This run uses the ASAP7 PDK with modified .lib files. The gates' delay, capacitance and power values were changed, so the results differ from those of the original ASAP7. The other PDK files (.lef, .gds, wire RC) are unchanged.

`src/rtl/slot_reel_gen_if.sv`:
```
// slot_reel_gen_if: reel generator handshake/result bus; stop_req exists only with SLOT_EARLY_STOP_EN
interface slot_reel_gen_if;
    logic        start;
    logic [17:0] boxes;
    logic [2:0]  col_stopped;
    logic        busy;
    logic        done;
`ifdef SLOT_EARLY_STOP_EN
    logic        stop_req;
    modport master(output start, stop_req, input boxes, col_stopped, busy, done);
    modport slave(input start, stop_req, output boxes, col_stopped, busy, done);
`else
    modport master(output start, input boxes, col_stopped, busy, done);
    modport slave(input start, output boxes, col_stopped, busy, done);
`endif
endinterface

```
`src/rtl/slot_reel_gen.sv`:
```
// slot_reel_gen: LFSR-driven 3x3 reel spinner; early column stop enabled by SLOT_EARLY_STOP_EN
module slot_reel_gen #(
    parameter int          TICK_DIV   = 1000000,
    parameter int          SPIN_TICKS = 20,
    parameter int          STOP_GAP   = 4,
    parameter logic [31:0] SEED       = 32'hACE1_2024
) (
    input logic            clk,
    input logic            rst_n,
    slot_reel_gen_if.slave bus
);
    localparam int              CW      = $clog2(TICK_DIV);
    localparam int              NW      = $clog2(SPIN_TICKS + 3 * STOP_GAP + 1);
    localparam logic [31:0]     MASK    = 32'h8020_0003;
    localparam logic [31:0]     SEED_NZ = (SEED == 32'd0) ? 32'd1 : SEED;
    localparam logic [CW-1:0]   CNT_MAX = CW'(TICK_DIV - 1);

    typedef enum logic [1:0] {IDLE, SPIN, DONE} state_t;

    state_t        state;
    logic [31:0]   lfsr;
    logic [CW-1:0] tick_cnt;
    logic [NW-1:0] tick_num;
    logic [NW-1:0] stop_at;
    logic [NW-1:0] n_next;
    logic [17:0]   fresh;
    logic [2:0]    stop_next;
    logic          tick;
    logic          stop_now;
    logic          pend;

    for (genvar k = 0; k < 9; k++) begin : g_sym
        assign fresh[2*k +: 2] = lfsr[2*k +: 2] + 2'd1;
    end

    // Free-running Galois LFSR; a nonzero state can never shift to zero
    always_ff @(posedge clk)
        if (!rst_n) lfsr <= SEED_NZ;
        else lfsr <= lfsr[0] ? (lfsr >> 1) ^ MASK : lfsr >> 1;

    // Tick detection; a column stops on its scheduled tick or on a pending early stop
    always_comb begin
        tick      = (state == SPIN) && (tick_cnt == CNT_MAX);
        n_next    = tick_num + 1'b1;
        stop_now  = tick && ((n_next == stop_at) || pend);
        stop_next = {bus.col_stopped[1:0], 1'b1};
    end

`ifdef SLOT_EARLY_STOP_EN
    // Pending early-stop request, consumed by the next tick
    always_ff @(posedge clk)
        if (!rst_n || state != SPIN) pend <= 1'b0;
        else pend <= tick ? bus.stop_req : (pend | bus.stop_req);
`else
    assign pend = 1'b0;
`endif

    // Reel FSM: stop_at tracks the next stop tick so an early stop shifts later stops
    always_ff @(posedge clk) begin
        if (!rst_n) begin
            state           <= IDLE;
            tick_cnt        <= '0;
            tick_num        <= '0;
            stop_at         <= '0;
            bus.boxes       <= '0;
            bus.col_stopped <= '0;
            bus.busy        <= 1'b0;
            bus.done        <= 1'b0;
        end else begin
            bus.done <= 1'b0;
            case (state)
                IDLE: if (bus.start) begin
                    state           <= SPIN;
                    tick_cnt        <= '0;
                    tick_num        <= '0;
                    stop_at         <= NW'(SPIN_TICKS);
                    bus.col_stopped <= '0;
                    bus.busy        <= 1'b1;
                end
                SPIN: begin
                    tick_cnt <= tick ? '0 : tick_cnt + 1'b1;
                    if (tick) begin
                        tick_num <= n_next;
                        for (int c = 0; c < 3; c++)
                            if (!bus.col_stopped[c]) bus.boxes[6*c +: 6] <= fresh[6*c +: 6];
                    end
                    if (stop_now) begin
                        bus.col_stopped <= stop_next;
                        stop_at         <= n_next + NW'(STOP_GAP);
                        if (stop_next[2]) begin
                            state    <= DONE;
                            bus.busy <= 1'b0;
                            bus.done <= 1'b1;
                        end
                    end
                end
                default: state <= IDLE;
            endcase
        end
    end
endmodule

```
`src/flat_wrapper.sv`:
```
// flat-port wrapper written by rule: the top's interface ports become plain ports
module slot_reel_gen_flat 
#(
    parameter int          TICK_DIV   = 1000000,
    parameter int          SPIN_TICKS = 20,
    parameter int          STOP_GAP   = 4,
    parameter logic [31:0] SEED       = 32'hACE1_2024
)
  (clk, rst_n, bus_start, bus_boxes, bus_col_stopped, bus_busy, bus_done);
  slot_reel_gen_if bus_i ();
  input logic clk;
  input logic rst_n;
  input wire logic [$bits(bus_i.start)-1:0] bus_start;
  output wire logic [$bits(bus_i.boxes)-1:0] bus_boxes;
  output wire logic [$bits(bus_i.col_stopped)-1:0] bus_col_stopped;
  output wire logic [$bits(bus_i.busy)-1:0] bus_busy;
  output wire logic [$bits(bus_i.done)-1:0] bus_done;
  assign bus_i.start = bus_start;
  assign bus_boxes = bus_i.boxes;
  assign bus_col_stopped = bus_i.col_stopped;
  assign bus_busy = bus_i.busy;
  assign bus_done = bus_i.done;
  slot_reel_gen #(.TICK_DIV(TICK_DIV), .SPIN_TICKS(SPIN_TICKS), .STOP_GAP(STOP_GAP), .SEED(SEED)) u_core (.clk(clk), .rst_n(rst_n), .bus(bus_i));
endmodule
```
`config.mk`:
```
export PLATFORM = asap7
export DESIGN_NAME = slot_reel_gen_flat
export DESIGN_NICKNAME = d
export VERILOG_FILES = /design/src/rtl/slot_reel_gen_if.sv /design/src/rtl/slot_reel_gen.sv /design/src/flat_wrapper.sv
export SDC_FILE = /design/constraint.sdc
export NUM_CORES = 1
export LEC_CHECK = 0
export BUFFER_PORTS_ARGS = -buffer_cell BUFx2_ASAP7_75t_R
export CORE_ASPECT_RATIO = 0.5
export CORE_MARGIN = 1
export CORE_UTILIZATION = 50
export CORNER = TC
export CTS_CLUSTER_SIZE = 16
export DETAILED_ROUTE_END_ITERATION = 6
export MAX_ROUTING_LAYER = M5
export PLACE_DENSITY = 0.7
export SYNTH_ARGS = -nofsm -noshare
export SYNTH_HDL_FRONTEND = slang
export SYNTH_SLANG_ARGS = --single-unit
export TC_NLDM_LIB_FILES = /design/modified/asap7sc7p5t_AO_RVT_TT_nldm_211120.lib /design/modified/asap7sc7p5t_INVBUF_RVT_TT_nldm_220122.lib /design/modified/asap7sc7p5t_OA_RVT_TT_nldm_211120.lib /design/modified/asap7sc7p5t_SIMPLE_RVT_TT_nldm_211120.lib /design/modified/asap7sc7p5t_SEQ_RVT_TT_nldm_220123.lib
```
`constraint.sdc`:
```
# times in ps, capacitances in fF
create_clock -name clk -period 1200 [get_ports clk]
set_input_delay 60 -clock clk [delete_from_list [all_inputs] [get_ports clk]]
set_output_delay 60 -clock clk [all_outputs]
set_load 1 [all_outputs]
```
`asap7_excerpts/config.mk`:
```
# Excerpt of asap7/config.mk
# A value set with ?= is a default, which the design's own settings replace.
export DONT_USE_CELLS          = *x1p*_ASAP7* *xp*_ASAP7*
export DONT_USE_CELLS          += SDF* ICG*
export IO_PLACER_H             ?= M4
export IO_PLACER_V             ?= M5
export PLACE_DENSITY ?= 0.60
export MIN_ROUTING_LAYER       ?= M2
export MIN_CLK_ROUTING_LAYER   ?= M4
export MAX_ROUTING_LAYER       ?= M7
```
`asap7_excerpts/tech.lef`:
```
# Excerpt of asap7/lef/asap7_tech_1x_201209.lef
LAYER M2
  TYPE ROUTING ;
  DIRECTION HORIZONTAL ;
  WIDTH 0.018 ;
  PITCH 0.045 0.036 ;
END M2
LAYER M3
  TYPE ROUTING ;
  DIRECTION VERTICAL ;
  PITCH 0.036 ;
  WIDTH 0.018 ;
END M3
LAYER M4
  TYPE ROUTING ;
  DIRECTION HORIZONTAL ;
  PITCH 0.048 ;
  WIDTH 0.024 ;
END M4
LAYER M5
  TYPE ROUTING ;
  DIRECTION VERTICAL ;
  PITCH 0.048 ;
  WIDTH 0.024 ;
END M5
LAYER M6
  TYPE ROUTING ;
  DIRECTION HORIZONTAL ;
  PITCH 0.064 ;
  WIDTH 0.032 ;
END M6
LAYER M7
  TYPE ROUTING ;
  DIRECTION VERTICAL ;
  PITCH 0.064 ;
  WIDTH 0.032 ;
  TYPE ROUTING ;
  DIRECTION VERTICAL ;
END M7
# Excerpt of asap7/lef/asap7sc7p5t_28_R_1x_220121a.lef
SITE asap7sc7p5t
  CLASS CORE ;
  SIZE 0.054 BY 0.270 ;
END asap7sc7p5t
```
`asap7_excerpts/setRC.tcl`:
```
# Excerpt of asap7/setRC.tcl
# Resistance in kohm and capacitance in fF, per um of wire. Final timing uses extracted values instead.
set_layer_rc -layer M2 -resistance 4.62311E-02 -capacitance 1.84542E-01
set_layer_rc -layer M3 -resistance 3.63251E-02 -capacitance 1.53955E-01
set_layer_rc -layer M4 -resistance 2.03083E-02 -capacitance 1.89434E-01
set_layer_rc -layer M5 -resistance 1.93005E-02 -capacitance 1.71593E-01
set_layer_rc -layer M6 -resistance 1.18619E-02 -capacitance 1.76146E-01
set_layer_rc -layer M7 -resistance 1.25311E-02 -capacitance 1.47030E-01
set_wire_rc -signal -resistance 3.23151E-02 -capacitance 1.73323E-01
set_wire_rc -clock -resistance 5.13971E-02 -capacitance 1.44549E-01
```
`asap7_excerpts/modified/cells.lib`:
```
/* Modified .lib (not the original ASAP7 values) */
/* An excerpt, not the whole library; the values are the modified ones that the flow read. Cells:
   for some kinds of gate, the type with the most total area after synthesis of the first run. It
   also covers part of the worst setup path after layout of the first run. Delay tables are given
   for some arcs of that path, cut to the rows and columns near its slews and loads. Where several
   tables fit an arc's edges, the slowest sets its delay; tables that set no delay on this path are
   left out. Further tables are examples, with their first few index points only. All files have the
   units and conditions of the first. Other cells, attributes and tables are omitted. */
/* /design/modified/asap7sc7p5t_AO_RVT_TT_nldm_211120.lib (modified) */
library (asap7sc7p5t_AO_RVT_TT_nldm_211120) {
  delay_model : table_lookup;
  capacitive_load_unit (1,ff);
  leakage_power_unit : "1pW";
  time_unit : "1ps";
  voltage_unit : "1V";
  nom_voltage : 0.7;
  lu_table_template (delay_template_7x7_x1) {
    variable_1 : input_net_transition;
    variable_2 : total_output_net_capacitance;
  }
  cell (AO21x1_ASAP7_75t_R) {
    area : 0.08748;
    leakage_power () {
      value : 256.013;
    }
    pin (Y) {
      direction : output;
      function : "(A1 * A2) + (B)";
      timing () {
        related_pin : "A2";
        timing_sense : positive_unate;
        timing_type : combinational;
        cell_fall (delay_template_7x7_x1) {
          index_1 ("20, 40, 80");
          index_2 ("0.72, 1.44");
          values ( \
            "37.3418, 42.1606", \
            "45.2418, 50.2675", \
            "56.2154, 61.4102" \
          );
        }
      }
    }
    pin (A1) {
      direction : input;
      capacitance : 0.644989;
    }
    pin (A2) {
      direction : input;
      capacitance : 0.661223;
    }
    pin (B) {
      direction : input;
      capacitance : 0.662055;
    }
  }
}
/* /design/modified/asap7sc7p5t_INVBUF_RVT_TT_nldm_220122.lib (modified) */
library (asap7sc7p5t_INVBUF_RVT_TT_nldm_211120) {
  lu_table_template (delay_template_7x7_x1) {
    variable_1 : input_net_transition;
    variable_2 : total_output_net_capacitance;
  }
  cell (BUFx2_ASAP7_75t_R) {
    area : 0.0729;
    leakage_power () {
      value : 152.797;
    }
    pin (Y) {
      direction : output;
      function : "A";
      timing () {
        related_pin : "A";
        timing_sense : positive_unate;
        timing_type : combinational;
        cell_rise (delay_template_7x7_x1) {
          index_1 ("5, 10, 20");
          index_2 ("1.44, 2.88, 5.76");
          values ( \
            "29.9934, 35.8657, 46.4476", \
            "33.1418, 38.8908, 49.6666", \
            "38.8635, 44.6513, 55.1864" \
          );
        }
      }
    }
    pin (A) {
      direction : input;
      capacitance : 0.523593;
    }
  }
  cell (INVx1_ASAP7_75t_R) {
    area : 0.04374;
    leakage_power () {
      value : 96.6901;
    }
    pin (Y) {
      direction : output;
      function : "!A";
      timing () {
        related_pin : "A";
        timing_sense : negative_unate;
        timing_type : combinational;
        cell_rise (delay_template_7x7_x1) {
          index_1 ("5, 10, 20");
          index_2 ("0.72, 1.44");
          values ( \
            "7.04529, 10.0381", \
            "8.87335, 11.8482", \
            "11.8251, 15.574" \
          );
        }
      }
    }
    pin (A) {
      direction : input;
      capacitance : 0.471145;
    }
  }
}
/* /design/modified/asap7sc7p5t_OA_RVT_TT_nldm_211120.lib (modified) */
library (asap7sc7p5t_OA_RVT_TT_nldm_211120) {
  lu_table_template (delay_template_7x7_x1) {
    variable_1 : input_net_transition;
    variable_2 : total_output_net_capacitance;
  }
  power_lut_template (power_template_7x7_x1) {
    variable_1 : input_transition_time;
    variable_2 : total_output_net_capacitance;
  }
  cell (OA211x2_ASAP7_75t_R) {
    area : 0.11664;
    leakage_power () {
      value : 199.642;
    }
    pin (Y) {
      direction : output;
      function : "(A1 * B * C) + (A2 * B * C)";
      timing () {
        related_pin : "A1";
        timing_sense : positive_unate;
        timing_type : combinational;
        cell_rise (delay_template_7x7_x1) {
          index_1 ("5, 10");
          index_2 ("1.44, 2.88, 5.76");
          values ( \
            "25.2677, 29.289, 36.0028", \
            "26.6211, 30.6473, 37.3532" \
          );
        }
      }
      internal_power () {
        related_pin : "C";
        when : "(!A1 * A2 * B)";
        rise_power (power_template_7x7_x1) {
          index_1 ("5, 10, 20");
          index_2 ("1.44, 2.88, 5.76");
          values ( \
            "0.1861, 0.192213, 0.200023", \
            "0.184151, 0.190401, 0.198748", \
            "0.182763, 0.188534, 0.196379" \
          );
        }
      }
    }
    pin (A1) {
      direction : input;
      capacitance : 0.497854;
    }
    pin (A2) {
      direction : input;
      capacitance : 0.527246;
    }
    pin (B) {
      direction : input;
      capacitance : 0.401688;
    }
    pin (C) {
      direction : input;
      capacitance : 0.412543;
    }
  }
}
/* /design/modified/asap7sc7p5t_SIMPLE_RVT_TT_nldm_211120.lib (modified) */
library (asap7sc7p5t_SIMPLE_RVT_TT_nldm_211120) {
  lu_table_template (delay_template_7x7_x1) {
    variable_1 : input_net_transition;
    variable_2 : total_output_net_capacitance;
  }
  power_lut_template (power_template_7x7_x1) {
    variable_1 : input_transition_time;
    variable_2 : total_output_net_capacitance;
  }
  cell (AND3x1_ASAP7_75t_R) {
    area : 0.08748;
    leakage_power () {
      value : 109.828;
    }
    pin (Y) {
      direction : output;
      function : "(A * B * C)";
      timing () {
        related_pin : "A";
        timing_sense : positive_unate;
        timing_type : combinational;
        cell_rise (delay_template_7x7_x1) {
          index_1 ("5, 10");
          index_2 ("0.72, 1.44");
          values ( \
            "31.9787, 37.501", \
            "33.8705, 39.4619" \
          );
        }
      }
    }
    pin (A) {
      direction : input;
      capacitance : 0.542575;
    }
    pin (B) {
      direction : input;
      capacitance : 0.508774;
    }
    pin (C) {
      direction : input;
      capacitance : 0.508107;
    }
  }
  cell (NAND2x1_ASAP7_75t_R) {
    area : 0.08748;
    leakage_power () {
      value : 114.044;
    }
    pin (Y) {
      direction : output;
      function : "(!A) + (!B)";
      timing () {
        related_pin : "B";
        timing_sense : negative_unate;
        timing_type : combinational;
        cell_rise (delay_template_7x7_x1) {
          index_1 ("40, 80, 160");
          index_2 ("0.72, 1.44");
          values ( \
            "23.6419, 29.9414", \
            "32.1231, 40.8263", \
            "44.5499, 56.2476" \
          );
        }
      }
    }
    pin (A) {
      direction : input;
      capacitance : 0.821852;
    }
    pin (B) {
      direction : input;
      capacitance : 0.821975;
    }
  }
  cell (NOR2x1_ASAP7_75t_R) {
    area : 0.08748;
    leakage_power () {
      value : 104.22;
    }
    pin (Y) {
      direction : output;
      function : "(!A * !B)";
      timing () {
        related_pin : "A";
        timing_sense : negative_unate;
        timing_type : combinational;
        cell_rise (delay_template_7x7_x1) {
          index_1 ("5, 10, 20");
          index_2 ("0.72, 1.44, 2.88");
          values ( \
            "12.9146, 16.8187, 24.5098", \
            "15.0069, 18.9418, 26.6729", \
            "18.3289, 22.7074, 30.4799" \
          );
        }
      }
      internal_power () {
        related_pin : "B";
        rise_power (power_template_7x7_x1) {
          index_1 ("5, 10, 20");
          index_2 ("0.72, 1.44, 2.88");
          values ( \
            "0.342122, 0.348827, 0.353645", \
            "0.331275, 0.341592, 0.344454", \
            "0.323827, 0.329325, 0.335433" \
          );
        }
      }
    }
    pin (A) {
      direction : input;
      capacitance : 0.941278;
    }
    pin (B) {
      direction : input;
      capacitance : 0.956149;
    }
  }
  cell (OR3x1_ASAP7_75t_R) {
    area : 0.08748;
    leakage_power () {
      value : 100.762;
    }
    pin (Y) {
      direction : output;
      function : "(A) + (B) + (C)";
    }
    pin (A) {
      direction : input;
      capacitance : 0.65066;
    }
    pin (B) {
      direction : input;
      capacitance : 0.608368;
    }
    pin (C) {
      direction : input;
      capacitance : 0.608683;
    }
  }
  cell (OR5x1_ASAP7_75t_R) {
    area : 0.11664;
    pin (Y) {
      direction : output;
      function : "(A) + (B) + (C) + (D) + (E)";
      timing () {
        related_pin : "D";
        timing_sense : positive_unate;
        timing_type : combinational;
        cell_fall (delay_template_7x7_x1) {
          index_1 ("5, 10, 20, 40");
          index_2 ("2.88, 5.76");
          values ( \
            "68.3594, 82.7094", \
            "69.7244, 84.0943", \
            "72.1783, 86.5265", \
            "76.463, 90.813" \
          );
        }
      }
    }
    pin (A) {
      direction : input;
      capacitance : 0.568327;
    }
    pin (B) {
      direction : input;
      capacitance : 0.516634;
    }
    pin (C) {
      direction : input;
      capacitance : 0.514807;
    }
    pin (D) {
      direction : input;
      capacitance : 0.5155;
    }
    pin (E) {
      direction : input;
      capacitance : 0.556538;
    }
  }
  cell (XNOR2x1_ASAP7_75t_R) {
    area : 0.17496;
    pin (Y) {
      direction : output;
      function : "(A * B) + (!A * !B)";
      timing () {
        related_pin : "B";
        timing_sense : positive_unate;
        timing_type : combinational;
        when : "A";
        cell_fall (delay_template_7x7_x1) {
          index_1 ("10, 20, 40, 80");
          index_2 ("1.44, 2.88");
          values ( \
            "34.1229, 41.1678", \
            "39.6905, 46.7165", \
            "48.9249, 56.0951", \
            "61.7249, 68.9436" \
          );
        }
      }
    }
    pin (A) {
      direction : input;
      capacitance : 1.27643;
    }
    pin (B) {
      direction : input;
      capacitance : 1.27373;
    }
  }
  cell (XOR2x2_ASAP7_75t_R) {
    area : 0.16038;
    leakage_power () {
      value : 373.3;
    }
    pin (Y) {
      direction : output;
      function : "(A * !B) + (!A * B)";
    }
    pin (A) {
      direction : input;
      capacitance : 0.773503;
    }
    pin (B) {
      direction : input;
      capacitance : 0.816506;
    }
  }
}
/* /design/modified/asap7sc7p5t_SEQ_RVT_TT_nldm_220123.lib (modified) */
library (asap7sc7p5t_SEQ_RVT_TT_nldm_220123) {
  lu_table_template (delay_template_7x7) {
    variable_1 : input_net_transition;
    variable_2 : total_output_net_capacitance;
  }
  power_lut_template (passive_power_template_7x1) {
    variable_1 : input_transition_time;
  }
  cell (DFFHQNx1_ASAP7_75t_R) {
    area : 0.2916;
    leakage_power () {
      value : 452.582;
    }
    pin (QN) {
      direction : output;
      function : "IQN";
      timing () {
        related_pin : "CLK";
        timing_sense : non_unate;
        timing_type : rising_edge;
        cell_fall (delay_template_7x7) {
          index_1 ("40, 80");
          index_2 ("5.76, 11.52, 23.04");
          values ( \
            "85.2946, 106.77, 146.449", \
            "93.3532, 114.819, 154.498" \
          );
        }
      }
    }
    pin (CLK) {
      direction : input;
      capacitance : 0.465241;
      internal_power () {
        when : "(!D * !QN)";
        fall_power (passive_power_template_7x1) {
          index_1 ("5, 10, 20");
          values ( \
            "0.74025, 0.735822, 0.728213" \
          );
        }
      }
    }
    pin (D) {
      direction : input;
      capacitance : 0.547646;
    }
    ff (IQN,IQNN) {
      clocked_on : "CLK";
      next_state : "!D";
    }
  }
}
```
(results with the modified .lib)
# --- The excerpt's cells in the synthesized netlist of the first run ---
synth_cell_usage:
  columns: ["cell", "count", "total_area_um2"]
  rows:
  - ["DFFHQNx1", 89, 25.952]
  - ["NOR2x1", 35, 3.062]
  - ["OA211x2", 26, 3.033]
  - ["NAND2x1", 33, 2.887]
  - ["INVx1", 54, 2.362]
  - ["XOR2x2", 14, 2.245]
  - ["AO21x1", 24, 2.100]
  - ["AND3x1", 23, 2.012]
  - ["OR3x1", 21, 1.837]
  - ["BUFx2", 18, 1.312]
  - ["OR5x1", 3, 0.350]
  - ["XNOR2x1", 1, 0.175]
  - ["other types (22)", 92, 10.687]
  - ["total", 433, 58.014]

# --- Worst setup path after layout of the first run, arc by arc ---
# With extracted wires. A load is pins plus wire; the timer also models wire resistance, so a delay can differ from the table's value at that load.
layout_path_start:
  kind: "register to register"
  launch_clk_at_ps: 123.5
layout_arcs:
  columns: ["cell", "pins", "edges", "wire_delay_in_ps", "input_transition_ps", "load_cap_fF", "arc_delay_ps", "t_out_ps"]
  rows:
  - ["DFFHQNx1", "CLK->QN", "rise->fall", 0.0, 51.5, 8.51, 97.1, 220.5]
  - ["OR5x2", "B->Y", "fall->fall", 1.5, 77.7, 4.15, 90.9, 313.0]
  - ["XNOR2x1", "B->Y", "fall->fall", 0.8, 38.9, 1.50, 48.7, 362.4]
  - ["AO21x1", "A2->Y", "fall->fall", 0.1, 33.5, 0.61, 41.9, 404.4]
  - ["OR5x1", "D->Y", "fall->fall", 0.0, 15.2, 3.90, 75.9, 480.3]
  - ["NAND2x1", "B->Y", "fall->rise", 0.4, 48.7, 1.38, 31.7, 512.4]
  - ["AO21x2", "A1->Y", "rise->rise", 0.1, 50.9, 0.58, 42.9, 555.4]
layout_capture:
  arrival_ps: 555.4
  required_ps: 1308.4
  slack_ps: 753.0

(results with the modified .lib)
==> summary.md, run 1 <==
| Metric | Value |
|---|---|
| Comb power frac | 0.065 |
| Reg2reg path depth | 6 |
| Via Count | 3595 |
| Period utilisation layout | 0.373 |
| CTS tree | built |
| Syn nets | 436 |
| Worst-path clk slew | 53 ps |
| VDD IR max | 1.33 mV |
| DRC Markers | 0 |
| Post-Route Skew | 9.06 ps |
| Antenna diodes | 0 |
| H-tree lvl count | 3 |
| Vias in the first global route | 3285 |
| Slew Viols, Final | 0 |
| DP HPWL | 629 um |
| Row count | 27 |
| Critical path arrival | 555 ps |
| Sw frac | 0.208 |
| ANT nets after route | 0 |
| Grt ovf | 0 |
| First-pass GRT wire length | 1520 um |
| Data required time of the worst path | 1308 ps |
| Power per cell area | 3260 nW/um2 |
| Gpl congestion | 0.612 |
| Routed length per instance | 1.84 um |
| Max-Cap Viols | 0 |
| Type of origin of the critical path | flop |
| Setup TNS | 0 ps |
| Sequential Power Share | 0.573 |
| Clk pwr share | 0.361 |
| Mapped Cells | 433 |
| WHS Path Cells | 4 |
| CTS max path bufs | 2 |
| Initial Util | 0.524 |
| Setup CP Type | flop to flop |
| Status | finished clean |
| Distinct cells, synth | 34 |
| Root Buffer Master | BUFx4 |
| Leakage power | 89.4 nW |
| Pin count of the biggest net entering global routing | 44 |
| DRC violation total after the first TritonRoute iteration | 63 |
| Die X | 17.2 um |
| NetSw | 0.0000427 W |
| Synth area leader | DFFHQNx1 |
| Syn avg cell area | 0.134 um2 |
| Area of the multi-input gates | 27.7 um2 |
| Clock Sinks | 89 |
| Area contributors post-synth | DFFHQNx1 45%, NOR2x1 5.3%, OA211x2 5.2% |
| Core Box Area | 111 um2 |
| Setup-failing EPs final | 0 |
| Register area share after synthesis | 0.447 |
| I/O pin count | 26 |
| Synth Warn # | 1 |
| Area delta synth->final | 8.37% |
| Overall power | 0.000205 W |
| Maximum operating frequency | 2240 MHz |
| Die height | 9.62 um |
| Post-Route WL | 931 um |
| Worst Max-Slew Pin Slew | 177 ps |
| Worst-Skew Late Latency | 124 ps |
| Fin nets | 451 |
| Worst min-delay path class | input pin to flop |
| Number of port buffers | 25 |
| Crit end category | flop |
| Die area | 166 um2 |
| Largest fanout on the critical path | 10 |
| Share of Yosys cell area claimed by the top area cell type | 0.447 |
| Synth Cell Area | 58.0 um2 |
| Internal power | 0.000162 W |
| # fillers | 572 |
| Post-CTS setup buffers | 0 |
| RSZ-0062 raised after global routing | no |
| Flops & latches, synth | 89 |
| Hold Vio Cnt, Final | 0 |
| Total track usage | 0.0930 |
| Vias per Instance | 7.09 |
| Storage cell area | 26.0 um2 |
| Slew margin rel. | 0.446 |
| DRT Pass-1 Iters | 4 |
| Min cycle time layout | 447 ps |
| Layout cell share with drive strength beyond 1 | 0.285 |
| Cts bufs inserted | 9 |
==> state kept, by name, summed over array words and instances, names as in the netlist, 2 cells and up <==
signal and flops:
u_core.state 2, u_core.tick_num 6, u_core.tick_cnt 20, u_core.lfsr 32, u_core.bus.boxes 18, u_core.stop_at 6, u_core.bus.col_stopped 3
==> power groups by stage <==
stage / combinational (W) / sequential (W) / clock, W
after floorplan: 0.0000127 / 0.000122 / 0
after global placement: 0.0000133 / 0.000123 / 0
after detailed placement: 0.0000133 / 0.000123 / 0
after CTS: 0.0000134 / 0.000118 / 0.0000750
after global routing: 0.0000140 / 0.000118 / 0.0000777
final: 0.0000134 / 0.000118 / 0.0000741
==> Yosys cell counts (all sizes together) <==
| cell type | count |
|---|---|
| DFFHQN | 89 |
| INV | 54 |
| NOR2 | 35 |
| NAND2 | 33 |
| OA211 | 26 |
| AO21 | 25 |
| AND3 | 23 |
| BUF | 23 |
| OA21 | 22 |
| OR3 | 21 |
| OR4 | 14 |
| XOR2 | 14 |
| AOI21 | 10 |
| AND2 | 7 |
| AND4 | 7 |
| XNOR2 | 7 |
| OR5 | 5 |
| OAI21 | 4 |
| OR2 | 4 |
| NOR3 | 3 |
| AND5 | 2 |
| AO221 | 1 |
| AO22 | 1 |
| AO31 | 1 |
| AOI211 | 1 |
| OAI22 | 1 |
==> timing repair <==
item / CTS / global route
resized for setup: 0 / 0
hold endpoints to repair: 10 / 0
hold buffers: 1 / 0
endpoints found under the setup margin: 0 / 0
==> stage by stage <==
| stage | util | hold slack [ps] | setup WS [ps] | cell area [um2] | cells |
|---|---|---|---|---|---|
| 2_1_floorplan | - | 49.8 | 773 | 58.0 | 433 |
| 3_3_place_gp | 0.539 | 50.2 | 770 | 59.6 | 490 |
| 3_5_place_dp | 0.539 | 50.4 | 766 | 59.6 | 490 |
| 4_1_cts | 0.568 | 13.0 | 757 | 62.9 | 507 |
| 5_1_grt | 0.568 | 10.6 | 742 | 62.9 | 507 |
| 6_report | 0.568 | 16.1 | 753 | 62.9 | 507 |
==> logic make-up (layout without fill, tap and decap cells) <==
kind of cell,count (synthesis),count (layout),synth area share
flops,89,89,0.447
simple gates,154,154,0.249
buf+inv,77,97,0.0744
xor+xnor,21,21,0.0583
compound gates,92,92,0.171
==> critical path, stage by stage, from the launching register on <==
cell      delay, ps
DFFHQNx1         97
OR5x2            91
XNOR2x1          49
AO21x1           42
OR5x1            76
NAND2x1          32
AO21x2           43
==> worst paths after layout <==
path,slack [ps],end,start
hold / removal,16,u_core.tick_cnt[0],bus_start
setup reg to reg,753,u_core.stop_at[3],u_core.tick_num[1]
hold reg to reg,44,u_core.lfsr[29],u_core.lfsr[30]
setup / recovery,753,u_core.stop_at[3],u_core.tick_num[1]
==> placed cells by master (no fill, tap or decap), types with 10 or more instances in the layout <==
master,Yosys,final
DFFHQNx1,89,89
INVx1,54,53
NOR2x1,35,35
NAND2x1,33,33
OA211x2,26,26
BUFx2,18,25
AO21x1,24,24
AND3x1,23,23
OA21x2,22,22
OR3x1,21,21
XOR2x2,14,14
OR4x1,13,13
AOI21x1,10,10
==> routing by layer <==
| metal | part of all wire | global-route usage | wire [um] | vias up |
|---|---|---|---|---|
| M7 | 0 | - | 0 | - |
| M6 | 0 | - | 0 | 0 |
| M5 | 0.032 | 0.0219 | 30 | 0 |
| M4 | 0.068 | 0.0246 | 63 | 35 |
| M3 | 0.45 | 0.136 | 422 | 151 |
| M2 | 0.44 | 0.165 | 414 | 1922 |
| M1 | - | - | - | 1487 |
==> area by class of cell <==
cell class                 instances  share of cell area
timing repair buffer              27              0.0318
inverter                          54              0.0378
sequential                        89               0.413
multi-input combinational        267               0.441
clock buffer                      10              0.0216
clock inverter                     6              0.0297
tap                               54              0.0250
Note: power is estimated with default switching activity, not from simulation.
==> run 2: changes to the inputs <==
- ABC_AREA: unset -> 1
- PLACE_DENSITY: 0.7 -> 0.69
- clock period: 1200 -> 440 ps (I/O delays scaled with it)
(results with the modified .lib)
==> summary.md, run 2 <==
| Metric | Value |
|---|---|
| Status | finished clean |
| Vias per Instance | 6.21 (-12%) |
| Worst min-delay path class | input pin to flop |
| Die height | 10.1 um (+5.2%) |
| Critical path arrival | 534 ps (-22 ps) |
| Initial Util | 0.519 (-0.00526) |
| Syn avg cell area | 0.120 um2 (-10%) |
| Synth Cell Area | 65.9 um2 (+14%) |
| Via Count | 4015 (+12%) |
| Data required time of the worst path | 551 ps (-758 ps) |
| Fin nets | 587 (+30%) |
| Largest register by flop count | u_core.lfsr |
| Most common cell after layout, fill and taps aside | INVx1 |
| Cts bufs inserted | 9 (unchanged) |
| Top Registers | u_core.lfsr x32, u_core.tick_cnt x20, u_core.bus.boxes x18 |
| Commonest cells in the netlist | 126 x INVx1, 89 x DFFHQNx1, 79 x NAND2x1 |
| Min cycle time layout | 423 ps (-24.1 ps) |
| Synth area leader | DFFHQNx1 |
| Most frequent cell after synthesis | INVx1 |
| Setup-failing EPs final | 0 (unchanged) |
| Clock Sinks | 89 (unchanged) |
| Post-Route WL | 1040 um (+11%) |
| Row count | 29 (+7.4%) |
| Die area | 184 um2 (+11%) |
| Slew margin rel. | 0.421 (-0.0256) |
| Worst-Skew Late Latency | 122 ps (-2 ps) |
| Routed length per instance | 1.60 um (-13%) |
| First-pass GRT wire length | 1740 um (+15%) |
| FFs w/ async S/R, synth | 0 (unchanged) |
| Area contributors post-synth | DFFHQNx1 39%, NAND2x1 10%, OAI21x1 8.7% |
| Placed Cells | 626 (+28%) |
| VDD IR max | 4.02 mV (+200%) |
| Die X | 18.2 um (+5.8%) |
| Maximum operating frequency | 2360 MHz (+5.7%) |
| DRC violation total after the first TritonRoute iteration | 40 (-37%) |
| Type of origin of the critical path | flop |
| RSZ-0062 raised after global routing | yes |
| Synth Warn # | 1 (unchanged) |
| Final cell count without fillers | 647 (+28%) |
| Power per cell area | 8520 nW/um2 (+160%) |
| Period utilisation layout | 0.961 (+0.589) |
| Hold Slack | 1.98 ps (-14.1 ps) |
| Commonest non-fill, non-tap cells in the layout | 126 x INVx1, 89 x DFFHQNx1, 79 x NAND2x1 |
| Core Box Area | 127 um2 (+15%) |
| Layout cell share with drive strength beyond 1 | 0.216 (-0.0691) |
| Post-Route Skew | 8.73 ps (-0.327 ps) |
| CTS tree | built |
| Pre-CTS WS | 13.7 ps (-752 ps) |
| Syn nets | 550 (+26%) |
| Share of Yosys cell area claimed by the top area cell type | 0.394 (-0.0533) |
| CTS max path bufs | 2 (unchanged) |
| Crit end category | flop |
| Area delta synth->final | 10.2% |
| Storage cell area | 26.0 um2 (unchanged) |
| Root Buffer Master | BUFx4 |
| Number of port buffers | 25 (unchanged) |
| Flops & latches, synth | 89 (unchanged) |
| Leakage power | 98.3 nW (+9.9%) |
| Vias in the first global route | 3842 (+17%) |
| Worst Max-Slew Pin Slew | 185 ps (+8.20 ps) |
| ANT nets after route | 0 (unchanged) |
| Distinct cells, synth | 27 (-21%) |
| Largest fanout on the critical path | 11 (+1) |
| DRT Pass-1 Iters | 3 (-1) |
| Gpl congestion | 0.616 (+0.64%) |
| H-tree lvl count | 3 (unchanged) |
| DP HPWL | 751 um (+19%) |
| Total track usage | 0.0965 (+0.00349) |
| Pin count of the biggest net entering global routing | 52 (+18%) |
| Antenna diodes | 0 (unchanged) |
| DRC Markers | 0 (unchanged) |
| Hold Vio Cnt, Final | 0 (unchanged) |
| Max FFs per register | 32 (unchanged) |
| Mapped Cells | 547 (+26%) |
| Post-route setup slack | 17.0 ps (-736 ps) |
| Slew Viols, Final | 0 (unchanged) |
| Register area share after synthesis | 0.394 (-0.0533) |
| # fillers | 704 (+23%) |
| Area of the multi-input gates | 32.5 um2 (+17%) |
| Main synth FF type | DFFHQNx1 |
| Grt ovf | 0 (unchanged) |
| Worst-path clk slew | 50 ps (-3 ps) |
| Max-Cap Viols | 0 (unchanged) |
| Setup CP Type | flop to flop |
| I/O pin count | 26 (unchanged) |
run 2: path summary, 6_finish.rpt:
path / startpoint / end / slack (ps) / depth (start not counted)
min: bus_start / u_core.state[0] / 2 / 6
min reg2reg: u_core.lfsr[24] / u_core.lfsr[23] / 50 / 1
max reg2reg: u_core.tick_cnt[1] / u_core.bus.boxes[5] / 17 / 9
max: u_core.tick_cnt[1] / u_core.bus.boxes[5] / 17 / 9
run 2: logic make-up (layout without fill, tap and decap cells):
logic type	count (synthesis)	after routing	synth area share
DFF	89	89	0.394
xor gates and xnor gates	14	14	0.0341
AOI/OAI and AO/OA	92	92	0.157
and+or+nand+nor	199	199	0.302
buffers and inverters	153	195	0.112
run 2: layout make-up:
cell class,instances,area share
repair buffers,41,0.0452
clock inverters,5,0.0151
flip-flops and latches,89,0.358
multi-input cells,305,0.448
inverters,138,0.0860
clock buffers,11,0.0247
well taps,58,0.0233
run 2: timing repair:
item                                   in CTS  in global routing
setup endpoints to repair                   0                 11
endpoints found under the hold margin      37                  0
hold buffers                                1                  0
gates resized for setup                     0                  0
setup buffers                               0                  4
run 2: routing by layer:
layer / part of all wire / track usage / routed length (um)
M4: 0.061 / 0.0228 / 63
M2: 0.45 / 0.176 / 461
M7: 0 / - / 0
M3: 0.47 / 0.144 / 487
M6: 0 / - / 0
M5: 0.021 / 0.0177 / 22
run 2: critical path, stage by stage (launching register included):
cell and delay [ps]:
DFFHQNx1 71, NOR2x1 34, NAND2x2 35, NOR2x2 38
INVx2 19, NOR3x1 46, NAND2x1 89, OAI21x1 20
AO21x1 42, INVx1 11
run 2: where the power goes:
| part | internal (W) | leakage, nW | switching [W] |
|---|---|---|---|
| registers | 0.000318 | 38.9 | 0.00000666 |
| clock network | 0.000136 | 4.24 | 0.0000889 |
| logic | 0.0000299 | 55.1 | 0.0000382 |
run 2: metrics by stage:
stage                     instance area [um2]  setup TNS, ps  utilization  total power [W]
after floorplan                          65.9              0            -         0.000398
after global placement                   69.2              0        0.546         0.000405
after detailed placement                 69.2              0        0.546         0.000405
after CTS                                72.2              0        0.569         0.000620
after global routing                     72.6          -5.69        0.572         0.000633
final                                    72.6              0        0.572         0.000618
==> run 3: changes to the inputs <==
- SETUP_SLACK_MARGIN: unset -> 30.0
- TNS_END_PERCENT: unset -> 1
(results with the modified .lib)
==> summary.md, run 3 (synthesized netlist as in run 2, its figures left out) <==
| Metric | Value |
|---|---|
| Antenna diodes | 0 (unchanged) |
| Row count | 29 (unchanged) |
| VDD IR max | 4.03 mV (+0.12%) |
| First-pass GRT wire length | 1760 um (+1.2%) |
| Maximum operating frequency | 2500 MHz (+5.7%) |
| DP HPWL | 751 um (unchanged) |
| DRT Pass-1 Iters | 3 (unchanged) |
| Worst min-delay path class | input pin to flop |
| Setup CP Type | flop to flop |
| Vias per Instance | 6.22 (+0.29%) |
| Slew Viols, Final | 0 (unchanged) |
| Die height | 10.1 um (unchanged) |
| Period utilisation layout | 0.910 (-0.0516) |
| Worst-Skew Late Latency | 122 ps (about the same) |
| RSZ-0062 raised after global routing | yes |
| Min cycle time layout | 400 ps (-22.7 ps) |
| CTS tree | built |
| Via Count | 4039 (+0.60%) |
| Critical path arrival | 507 ps (-26 ps) |
| Routed length per instance | 1.61 um (+0.66%) |
| Max stage delay on crit path | 75 ps (-13 ps) |
| Setup TNS | 0 ps (unchanged) |
| DRC Markers | 0 (unchanged) |
| Layout cell share with drive strength beyond 1 | 0.228 (+0.0128) |
| Largest register by flop count | u_core.lfsr |
| Total track usage | 0.0978 (+0.00131) |
| Worst-path clk slew | 48 ps (-2 ps) |
| Root Buffer Master | BUFx4 |
| Largest fanout on the critical path | 6 (-5) |
| Number of port buffers | 25 (unchanged) |
| Core Box Area | 127 um2 (unchanged) |
| CTS max path bufs | 2 (unchanged) |
| Final core occ | 0.577 (+0.00529) |
| Placed Cells | 626 (unchanged) |
| Area delta synth->final | 11.2% |
| Gpl congestion | 0.616 (unchanged) |
| Worst Max-Slew Pin Slew | 186 ps (+0.168 ps) |
| Post-Route WL | 1050 um (+0.97%) |
| Status | finished clean |
| ANT nets after route | 0 (unchanged) |
| Die X | 18.2 um (unchanged) |
| Data required time of the worst path | 547 ps (-4 ps) |
| Most common cell after layout, fill and taps aside | INVx1 |
| Setup-failing EPs final | 0 (unchanged) |
| CP Buf/Inv Count | 2 (unchanged) |
| Max FFs per register | 32 (unchanged) |
| Pin count of the biggest net entering global routing | 52 (unchanged) |
| Overall power | 0.000620 W (+0.25%) |
| Fin nets | 589 (+0.34%) |
| Top Registers | u_core.lfsr x32, u_core.tick_cnt x20, u_core.bus.boxes x18 |
| Post-route setup slack | 39.8 ps (+22.7 ps) |
| Cts bufs inserted | 9 (unchanged) |
| Worst path top cell family by delay | simple AND/OR/NAND/NOR gates |
| Clock Sinks | 89 (unchanged) |
| Critical-path cell list | NOR2x2, NAND2x2, NOR2x2, INVx2, NAND3x1, NAND2x2, NAND2x2, OAI21x1, NAND2x2, NAND2x1, INVx2, NOR2x2 |
| Slew margin rel. | 0.420 (-0.000525) |
| Leakage power | 99.3 nW (+1.1%) |
| H-tree lvl count | 3 (unchanged) |
| Crit-path most repeated cell | NAND2x2 |
| Crit end category | flop |
| DRC violation total after the first TritonRoute iteration | 32 (-20%) |
| I/O pin count | 26 (unchanged) |
| Type of origin of the critical path | flop |
| CP max-delay cell | DFFHQNx1 |
| Final cell count without fillers | 649 (+0.31%) |
| Vias in the first global route | 3866 (+0.62%) |
| Power per cell area | 8470 nW/um2 (-0.67%) |
| Hold Vio Cnt, Final | 0 (unchanged) |
| Post-Route Skew | 8.53 ps (-0.203 ps) |
| Die area | 184 um2 (unchanged) |
| Max-Cap Viols | 0 (unchanged) |
| Pre-CTS WS | 13.7 ps (unchanged) |
| Commonest non-fill, non-tap cells in the layout | 125 x INVx1, 89 x DFFHQNx1, 76 x NAND2x1 |
| Initial Util | 0.519 (unchanged) |
| Grt ovf | 0 (unchanged) |
run 3: per-layer routing:
layer  up-vias  GRT usage  routed length [um]
M2        2139      0.180                 466
M3         129      0.146                 493
M6           0          -                   0
M4          33     0.0228                  62
M7           -          -                   0
M5           0     0.0177                  22
M1        1738          -                   -
run 3: layout make-up:
class	instances	area, um2
clock inverters	5	1.09
clock buffers	11	1.79
well taps	58	1.69
fillers	704	53.6
multi-input cells	306	33.0
inverters	138	6.25
flip-flops and latches	89	26.0
repair buffers	42	3.43
run 3: worst paths after layout:
| check | slack, ps | cells after the start | to | start |
|---|---|---|---|---|
| max | 40 | 12 | u_core.stop_at[1] | u_core.tick_num[0] |
| min | 2 | 6 | u_core.state[0] | bus_start |
| max reg2reg | 40 | 12 | u_core.stop_at[1] | u_core.tick_num[0] |
| min reg2reg | 50 | 1 | u_core.lfsr[23] | u_core.lfsr[24] |
run 3: timing repair:
| action | in CTS | in global routing |
|---|---|---|
| cloned | 1 | 0 |
| gates resized for setup | 4 | 5 |
| setup buffers | 4 | 1 |
| pin swaps | 2 | 5 |
| hold buffers | 1 | 0 |
| setup endpoints to repair | 28 | 21 |
| hold endpoints to repair | 37 | 0 |
run 3: report_power, final:
part	internal [W]	switching, W	leakage (nW)	total [W]
sequential	0.000318	0.00000685	38.9	0.000325
combinational	0.0000307	0.0000386	56.1	0.0000694
clock	0.000136	0.0000891	4.24	0.000225
total	0.000485	0.000134	99.3	0.000620
run 3: metrics by stage:
| step | area, um2 | hold slack (ps) |
|---|---|---|
| after floorplan | 65.9 | 49.8 |
| after global placement | 69.2 | 50.2 |
| after detailed placement | 69.2 | 50.3 |
| after CTS | 72.9 | 0.434 |
| after global routing | 73.2 | 6.18 |
| final | 73.2 | 2.23 |
run 3: tightest hold or removal path, stage by stage:
cell and delay (ps):
BUFx2 26, INVx1 11, OR3x1 44, NAND3x1 20, NAND2x1 15, INVx1 8
